$ cat src/rtl/td4_fetch_decode.sv
// TD4 fetch/decode stage: 16x8 writable program ROM, IDLE/FETCH/EXEC sequencer and decoder.
// Optional macro ILLEGAL_TRAP_EN traps undefined opcodes into a sticky halt.
module td4_fetch_decode #(
  parameter int unsigned ROM_DEPTH = 16,
  parameter logic [7:0]  INIT_NOP  = 8'h00
) (
  input  logic       clk,
  input  logic       rst,
  input  logic       run,
  input  logic [3:0] pc_in,
  input  logic       carry_in,
  input  logic       prog_we,
  input  logic [3:0] prog_addr,
  input  logic [7:0] prog_data,
  output logic [3:0] imm,
  output logic [1:0] sel,
  output logic       ld_a,
  output logic       ld_b,
  output logic       ld_out,
  output logic       pc_inc,
  output logic       pc_jump,
  output logic       c_flag,
  output logic       busy,
  output logic       illegal
);

  typedef enum logic [1:0] {StIdle, StFetch, StExec} state_t;

  state_t     r_state;
  state_t     w_state_d;
  logic [7:0] r_ir;
  logic       r_c_flag;
  // Power-up contents only; reset deliberately leaves the program intact.
  logic [7:0] r_rom [ROM_DEPTH] = '{default: INIT_NOP};

  logic       w_exec;
  logic       w_trap;
  logic       w_halted;
  logic [1:0] w_sel;
  logic       w_ld_a;
  logic       w_ld_b;
  logic       w_ld_out;
  logic       w_pc_inc;
  logic       w_pc_jump;
  logic       w_undef;

  assign w_exec = (r_state == StExec);

  always_comb begin
    w_sel     = 2'b00;
    w_ld_a    = 1'b0;
    w_ld_b    = 1'b0;
    w_ld_out  = 1'b0;
    w_pc_inc  = 1'b1;
    w_pc_jump = 1'b0;
    w_undef   = 1'b0;
    case (r_ir[7:4])
      4'h0: w_ld_a = 1'b1;
      4'h5: begin w_sel = 2'b01; w_ld_b   = 1'b1; end
      4'h3: begin w_sel = 2'b11; w_ld_a   = 1'b1; end
      4'h7: begin w_sel = 2'b11; w_ld_b   = 1'b1; end
      4'h1: begin w_sel = 2'b01; w_ld_a   = 1'b1; end
      4'h4: w_ld_b = 1'b1;
      4'h2: begin w_sel = 2'b10; w_ld_a   = 1'b1; end
      4'h6: begin w_sel = 2'b10; w_ld_b   = 1'b1; end
      4'h9: begin w_sel = 2'b01; w_ld_out = 1'b1; end
      4'hB: begin w_sel = 2'b11; w_ld_out = 1'b1; end
      4'hF: begin w_pc_inc = 1'b0; w_pc_jump = 1'b1; end
      4'hE: begin
        if (!r_c_flag) begin
          w_pc_inc  = 1'b0;
          w_pc_jump = 1'b1;
        end
      end
      default: w_undef = 1'b1;
    endcase
  end

`ifdef ILLEGAL_TRAP_EN
  logic r_illegal;

  assign w_trap   = w_exec & w_undef;
  assign w_halted = r_illegal;
  assign illegal  = r_illegal;

  always_ff @(posedge clk or posedge rst) begin
    if (rst) begin
      r_illegal <= 1'b0;
    end else if (w_trap) begin
      r_illegal <= 1'b1;
    end
  end
`else
  assign w_trap   = 1'b0;
  assign w_halted = 1'b0;
  assign illegal  = 1'b0;
`endif

  always_comb begin
    w_state_d = r_state;
    case (r_state)
      StIdle:  if (run && !w_halted) w_state_d = StFetch;
      StFetch: w_state_d = StExec;
      StExec:  w_state_d = (run && !w_trap) ? StFetch : StIdle;
      default: w_state_d = StIdle;
    endcase
  end

  always_ff @(posedge clk or posedge rst) begin
    if (rst) begin
      r_state  <= StIdle;
      r_ir     <= 8'h00;
      r_c_flag <= 1'b0;
    end else begin
      r_state <= w_state_d;
      if (r_state == StFetch) begin
        r_ir <= r_rom[pc_in];
      end
      if (w_exec) begin
        r_c_flag <= carry_in;
      end
    end
  end

  always_ff @(posedge clk) begin
    if (prog_we && (r_state == StIdle)) begin
      r_rom[prog_addr] <= prog_data;
    end
  end

  // A trapped opcode issues no strobes at all.
  assign imm     = r_ir[3:0];
  assign sel     = w_exec ? w_sel : 2'b00;
  assign ld_a    = w_exec & w_ld_a;
  assign ld_b    = w_exec & w_ld_b;
  assign ld_out  = w_exec & w_ld_out;
  assign pc_inc  = w_exec & w_pc_inc & ~w_trap;
  assign pc_jump = w_exec & w_pc_jump;
  assign c_flag  = r_c_flag;
  assign busy    = (r_state != StIdle);

endmodule

$ cat config.mk
export PLATFORM = asap7
export DESIGN_NAME = td4_fetch_decode
export DESIGN_NICKNAME = d
export VERILOG_FILES = /design/src/rtl/td4_fetch_decode.sv
export SDC_FILE = /design/constraint.sdc
export NUM_CORES = 1
export LEC_CHECK = 0
export ABC_AREA = 1
export BUFFER_PORTS_ARGS = -buffer_cell BUFx2_ASAP7_75t_R
export CAP_MARGIN = 0
export CORE_ASPECT_RATIO = 0.75
export CORE_MARGIN = 3
export CORE_UTILIZATION = 45
export CORNER = TC
export CTS_CLUSTER_SIZE = 24
export DETAILED_ROUTE_END_ITERATION = 12
export PLACE_DENSITY = 0.6
export SKIP_CTS_REPAIR_TIMING = 1
export SLEW_MARGIN = 25
export SYNTH_ARGS = -nofsm -noshare
export SYNTH_HDL_FRONTEND = slang
export SYNTH_SLANG_ARGS = --single-unit
export TNS_END_PERCENT = 10
$ cat constraint.sdc
# times in ps, capacitances in fF
create_clock -name clk -period 555 [get_ports clk]
set_input_delay 83.25 -clock clk [delete_from_list [all_inputs] [get_ports clk]]
set_output_delay 83.25 -clock clk [all_outputs]
set_load 5 [all_outputs]
==> metrics.csv, run 1 <==
metric;value;unit
status;complete, no violations;
gr usage total;5.61;%
Worst path max stage delay;70;ps
IR drop worst, VDD;2.49;mV
Synth top area share;33.5;%
CTS Buf Count;17;
port buffer count;33;
root buf cell;BUFx4;
R2R depth;5;
first-pass GRT wire length;3.36;mm
Final Hold Fails;0;
RSZ-0062 raised after global routing;no;
Synth cell types;30;
Crit Reg-Reg Endpoint;r_rom[5][7]$_DFFE_PP_;
worst hold endpoint;r_state[0]$_DFFE_PP0P_;
H-tree levels;4;
WHS Path Cells;2;
Avg Inst Size Synth;0.140;um2
Hold Slack;14.6;ps
die footprint;474;um2
Fin Setup TNS;0;ps
cell count after synthesis;793;
Detailed Routing Iterations Pass 1;4;
Yosys top cell by area;DFFHQNx1;
Overflow after GRT;0;
Max Cap Viol;0;
WL final;2.14;mm
chip height;19.6;um
CP max-delay cell;DFFASRHQNx1;
Seq/Total Area, Yosys;37.3;%
Slew HR;46.5;%
startpoint type of the worst setup path;flop;
final setup violation count;0;
core area;239;um2
vias per cell;7.08;
Pleak;93.0;nW
FF+latch count, synth;139;
fraction of layout cells with a size suffix above 1;17.9;%
Storage cell area;41.5;um2
nets@finish;816;
clock skew;8.54;ps
commonest non-fill, non-tap cell in the layout;OAI21x1;
instance count on the critical path;4;
Min-Delay Path Class;in2reg;
final core utilization;47.9;%
Worst Hold Launch;run;
CP Cell Sequence;INVx1 > AND2x2 > AND4x1 > BUFx2;
reg-to-reg startpoint;r_state[0]$_DFFE_PP0P_;
number of global-route vias before repair;5886;
async set-reset flop share out of synthesis;7.91;%
Pwr per Cell Area;9140;nW/um2
Starting Density;46.5;%
Ys Warns;1;
Max Fclk;2680;MHz
Synth Flop Type;DFFHQNx1;
fin worst setup slack;182;ps
Critical Path AT;290;ps
Tmin final;373;ps
GPL Wtd Cong;0.546;
Die X;24.2;um
Final ANT Viol Nets;0;
clock sink count;139;
clock insertion delay at the later pin of the skew report;90;ps
largest net degree at the start of global routing;40;
CP Launch Point;r_state[1]$_DFFE_PP0P_;
clk buf depth;2;
commonest non-fill, non-tap cells in the layout;178 x OAI21x1, 128 x DFFHQNx1, 121 x NAND2x1, 94 x AOI21x1, 73 x INVx1;
CP delay by family, top;simple AND/OR/NAND/NOR gates;
fin crit share;67.3;%
hpwl dp;1.55;mm
FF-to-FF setup slack;302;ps
multi-input logic area;57.2;um2
Place WS;228;ps
DRT iter0 DRCs;62;
# fillers;1199;
Mapped Area;111;um2
area growth from synthesis to layout;3.08;%
Worst Path Required;472;ps
CP Capture Type;primary output;
ant diodes;0;
drt drc;0;
Vias;6417;
io pins;35;
final max-slew violation count;0;
synth top area cells;DFFHQNx1 34%, OAI21x1 19%, AOI21x1 9.8%, NAND2x1 9.5%, NAND2x2 4.2%;
post-DR wirelength/cell;2.36;um
Setup CP Type;reg2out;
Worst Path Buf+Inv;2;
FP Rows;49;
CTS tree;done;
crit path max fanout;9;
transition time at the pin with the least slew margin;171;ps
clk slew on worst S/H paths;16;ps
-- area by class of cell --
cell class,count,area share (%)
sequential,139,36.2
multi-input combinational,512,49.9
inverter,77,3.02
timing repair buffer,36,2.39
clock inverter,7,0.584
clock buffer,25,5.02
tie,12,0.457
tap,98,2.49
-- sequential cells by signal (all words and copies together) (netlist names) --
signal   count
r_state      2
r_rom      128
c_flag       1
r_ir         8
-- metrics by stage --
step	std cells	area (um2)	power (mW)
final	906	115	1.05
after global routing	906	115	1.08
after CTS	906	115	1.05
after detailed placement	874	108	0.705
after global placement	874	108	0.701
after floorplan	803	112	0.679
-- where the power goes --
group	switching, mW	total, mW	leakage, nW	internal (mW)
logic	0.115	0.194	52.1	0.0789
clock network	0.130	0.356	9.60	0.226
registers	0.0682	0.499	31.3	0.431
total	0.313	1.05	93.0	0.736
-- worst register-to-register path, stage by stage (launching register included) --
cell and delay, ps:
DFFASRHQNx1 81, AND3x4 46, AND3x4 33, AND2x4 37, NAND2x1 29, OAI21x1 17
-- synth_stat cells (2+ instances only) --
master / number
AO21x1: 5
DFFASRHQNx1: 11
NOR2x1: 24
BUFx12f: 16
INVx1: 73
AND2x2: 6
BUFx2: 16
BUFx5: 3
DFFHQNx1: 128
AOI211x1: 12
BUFx6f: 9
BUFx4f: 4
AND3x4: 5
OR2x2: 12
OAI21x1: 178
BUFx3: 13
AND3x1: 4
BUFx10: 2
AND2x4: 16
AOI21x1: 94
NAND2x1: 121
NAND2x2: 32
INVx2: 2
-- worst max-delay path by stage --
stage,slack [ps],endpoint
after floorplan,292,ld_out
after global placement,230,r_ir[4]$_DFFE_PP0P_
after detailed placement,228,r_ir[4]$_DFFE_PP0P_
after CTS,182,ld_out
after global routing,170,ld_out
final,182,ld_out
-- cells by family (layout without fill, tap and decap cells) --
family | after synthesis | count (layout) | share of synthesized area, %
other | 2 | 12 | 0.0786
flip-flops | 139 | 139 | 37.3
buffers and inverters | 140 | 145 | 11.2
AND/OR/NAND/NOR | 222 | 222 | 20.5
AO/OA/AOI/OAI | 290 | 290 | 30.9
-- per-layer routing --
metal	vias up	share of wire (%)	GRT usage (%)	routed length [um]
M1	2553	-	-	-
M3	232	46	10.3	979
M6	0	0	0	0
M2	3595	46	13.9	978
M4	37	6.1	1.70	131
M7	-	0	0	0
M5	0	2.4	1.32	52
No activity file was read; power rests on OpenSTA's default activity.
==> run 2: changes to the inputs <==
--- a/config.mk
+++ b/config.mk
@@ -5,7 +5,7 @@
 export SDC_FILE = /design/constraint.sdc
 export NUM_CORES = 1
 export LEC_CHECK = 0
-export ABC_AREA = 1
+export ABC_AREA = 0
 export BUFFER_PORTS_ARGS = -buffer_cell BUFx2_ASAP7_75t_R
 export CAP_MARGIN = 0
 export CORE_ASPECT_RATIO = 0.75
@@ -14,7 +14,7 @@
 export CORNER = TC
 export CTS_CLUSTER_SIZE = 24
 export DETAILED_ROUTE_END_ITERATION = 12
-export PLACE_DENSITY = 0.6
+export PLACE_DENSITY = 0.63
 export SKIP_CTS_REPAIR_TIMING = 1
 export SLEW_MARGIN = 25
 export SYNTH_ARGS = -nofsm -noshare
==> constraint.sdc (replaced) <==
# times in ps, capacitances in fF
create_clock -name clk -period 323 [get_ports clk]
set_input_delay 48.45 -clock clk [delete_from_list [all_inputs] [get_ports clk]]
set_output_delay 48.45 -clock clk [all_outputs]
set_load 5 [all_outputs]
==> metrics.csv, run 2 <==
metric;value;unit;change
Compound-Gate Fraction of Synth Area;24.4;%;-6.5 points
CTS Buf Count;17;;unchanged
root buf cell;BUFx4;;
max reg flops;128;;unchanged
clock skew;6.01;ps;-2.53 ps
clk buf depth;2;;unchanged
startpoint type of the worst setup path;flop;;
Max Cap Viol;0;;unchanged
cell count after synthesis;725;;-8.6%
commonest non-fill, non-tap cells in the layout;128 x DFFHQNx1, 101 x NAND2x1, 100 x AO21x1, 72 x NOR2x1, 65 x OA21x2;;
GPL Wtd Cong;0.554;;+1.5%
Avg Inst Size Synth;0.131;um2;-6.4%
Synth Flop Type;DFFHQNx1;;
simple-gate share of the synthesized area;23.4;%;+2.9 points
core area;203;um2;-15%
chip height;18.6;um;-5.2%
largest registers;r_rom (128), r_ir (8), r_state (2);;
Final Hold Fails;0;;unchanged
clock insertion delay at the later pin of the skew report;85;ps;-4 ps
Worst Path Required;275;ps;-197 ps
final setup violation count;0;;unchanged
first-pass GRT wire length;3.10;mm;-7.7%
Starting Density;46.8;%;+0.31 points
Tmin final;316;ps;
transition time at the pin with the least slew margin;163;ps;-8.21 ps
H-tree levels;4;;unchanged
port buffer count;33;;unchanged
fraction of layout cells with a size suffix above 1;31.8;%;+14 points
CP Capture Type;primary output;;
async set-reset flop share out of synthesis;7.91;%;unchanged
WL final;2.06;mm;-4.0%
Finished Cell Area;104;um2;-9.6%
gr usage total;5.86;%;+0.24 points
crit path max fanout;5;;-4
Final ANT Viol Nets;0;;unchanged
Max Fclk;3160;MHz;
Mapped Area;95.3;um2;-14%
Die X;22.8;um;-5.6%
Setup CP Type;reg2out;;
die footprint;424;um2;-11%
DRT iter0 DRCs;106;;+71%
final max-slew violation count;0;;unchanged
area growth from synthesis to layout;8.95;%;
FF+latch count, synth;139;;unchanged
Place WS;28.4;ps;-200 ps
Overflow after GRT;0;;unchanged
Vias;6362;;-0.86%
DP Area;96.5;um2;-11%
Pleak;85.1;nW;-8.6%
top cells by count, synth;128 x DFFHQNx1, 101 x NAND2x1, 100 x AO21x1;;
adder-cell area share of the yosys netlist;0;%;unchanged
CP Cell Sequence;OR3x1 > AO21x1 > AND2x2 > BUFx3;;
number of global-route vias before repair;5609;;-4.7%
ant diodes;0;;unchanged
Detailed Routing Iterations Pass 1;4;;unchanged
most frequent cell after synthesis;DFFHQNx1;;
Seq/Total Area, Yosys;43.6;%;+6.3 points
synth top area cells;DFFHQNx1 39%, NAND2x1 9.3%, AO21x1 9.2%, OA21x2 7.0%, NOR2x1 6.6%;;
Worst path max stage delay;73;ps;+3 ps
drt drc;0;;unchanged
fin crit share;97.9;%;
Yosys top cell by area;DFFHQNx1;;
Critical Path AT;268;ps;-23 ps
CTS tree;done;;
Most flops, register;r_rom;;
Slew HR;49.1;%;+2.6 points
post-DR wirelength/cell;2.40;um;+1.4%
Synth top area share;39.2;%;+5.7 points
FP Rows;45;;-8.2%
clock sink count;139;;unchanged
Pwr per Cell Area;17600;nW/um2;+92%
nets@finish;776;;-4.9%
hpwl dp;1.42;mm;-8.5%
io pins;35;;unchanged
XOR/XNOR share of the synthesized area;0;%;unchanged
CP max-delay cell;DFFASRHQNx1;;
RSZ-0062 raised after global routing;yes;;
clk slew on worst S/H paths;15;ps;about the same
Min-Delay Path Class;in2async;;
Ys Warns;1;;unchanged
vias per cell;7.41;;+4.7%
status;complete, no violations;;
IR drop worst, VDD;5.09;mV;+100%
commonest non-fill, non-tap cell in the layout;DFFHQNx1;;
Synth cell types;30;;unchanged
fin worst setup slack;6.94;ps;-175 ps
main combinational cell family by area after synthesis;compound AO/OA/AOI/OAI gates;;
largest net degree at the start of global routing;72;;+80%
run 2: cell types whose count changed after synthesis, moves of 31 or more:
cell / delta
OAI21x1: -166
AO21x1: +95
AOI21x1: -94
OA21x2: +64
NOR2x1: +48
OA211x2: +33
NAND2x2: -31
run 2: metrics by stage:
step	power, mW	hold slack (ps)	setup TNS (ps)	std cells	utilization, %
after floorplan	1.19	50.0	0	735	-
after global placement	1.24	65.0	0	815	47.5
after detailed placement	1.24	64.6	0	815	47.5
after CTS	1.82	-16.9	-139	847	50.5
after global routing	1.87	1.00	-6.19	858	51.0
final	1.82	3.32	0	858	51.0
run 2: final timing paths:
path                                             start                     end  slack (ps)  cells after the start
worst max-delay path               r_ir[7]$_DFFE_PP0P_                  pc_inc           7                      4
worst min-delay path                               rst     r_ir[6]$_DFFE_PP0P_           3                      3
worst max register to register  r_state[0]$_DFFE_PP0P_  r_rom[10][3]$_DFFE_PP_          25                      5
worst min register to register   r_rom[6][2]$_DFFE_PP_   r_rom[6][2]$_DFFE_PP_          66                      2
max in group asynchronous                          rst  r_state[0]$_DFFE_PP0P_         291                      3
min in group clk                              carry_in      c_flag$_DFFE_PP0P_           8                      3
run 2: logic make-up after synthesis:
group	Yosys count
buffers and inverters	111
AO/OA/AOI/OAI	226
AND/OR/NAND/NOR	247
other	2
flip-flops	139
run 2: layout make-up:
| type | count | area, um2 |
|---|---|---|
| Clock buffer | 24 | 5.41 |
| Clock inverter | 8 | 0.744 |
| Fill cell | 958 | 99.6 |
| Inverter | 52 | 2.32 |
| Multi-Input combinational cell | 473 | 45.6 |
| Sequential cell | 139 | 41.5 |
| Tap cell | 90 | 2.62 |
| Tie cell | 12 | 0.525 |
| Timing Repair Buffer | 60 | 5.09 |
run 2: routing by layer:
metal	global-route usage, %	up-vias	wire length (um)	part of all wire [%]
M7	0	-	0	0
M1	-	2479	-	-
M2	15.5	3504	960	47
M3	9.63	338	840	41
M6	0	0	0	0
M4	1.68	41	191	9.3
M5	1.89	0	62	3.0
run 2: critical path, delay by kind of cell, from the launching register on:
family / cells / cell delay, ps
AOI/OAI and AO/OA: 1 / 29
buffers and inverters: 1 / 23
DFF: 1 / 73
and+or+nand+nor: 2 / 58
run 2: power breakdown:
part	switching [mW]	internal [mW]	total (mW)
clock	0.222	0.366	0.588
combinational	0.174	0.243	0.418
sequential	0.0932	0.725	0.818
total	0.489	1.33	1.82
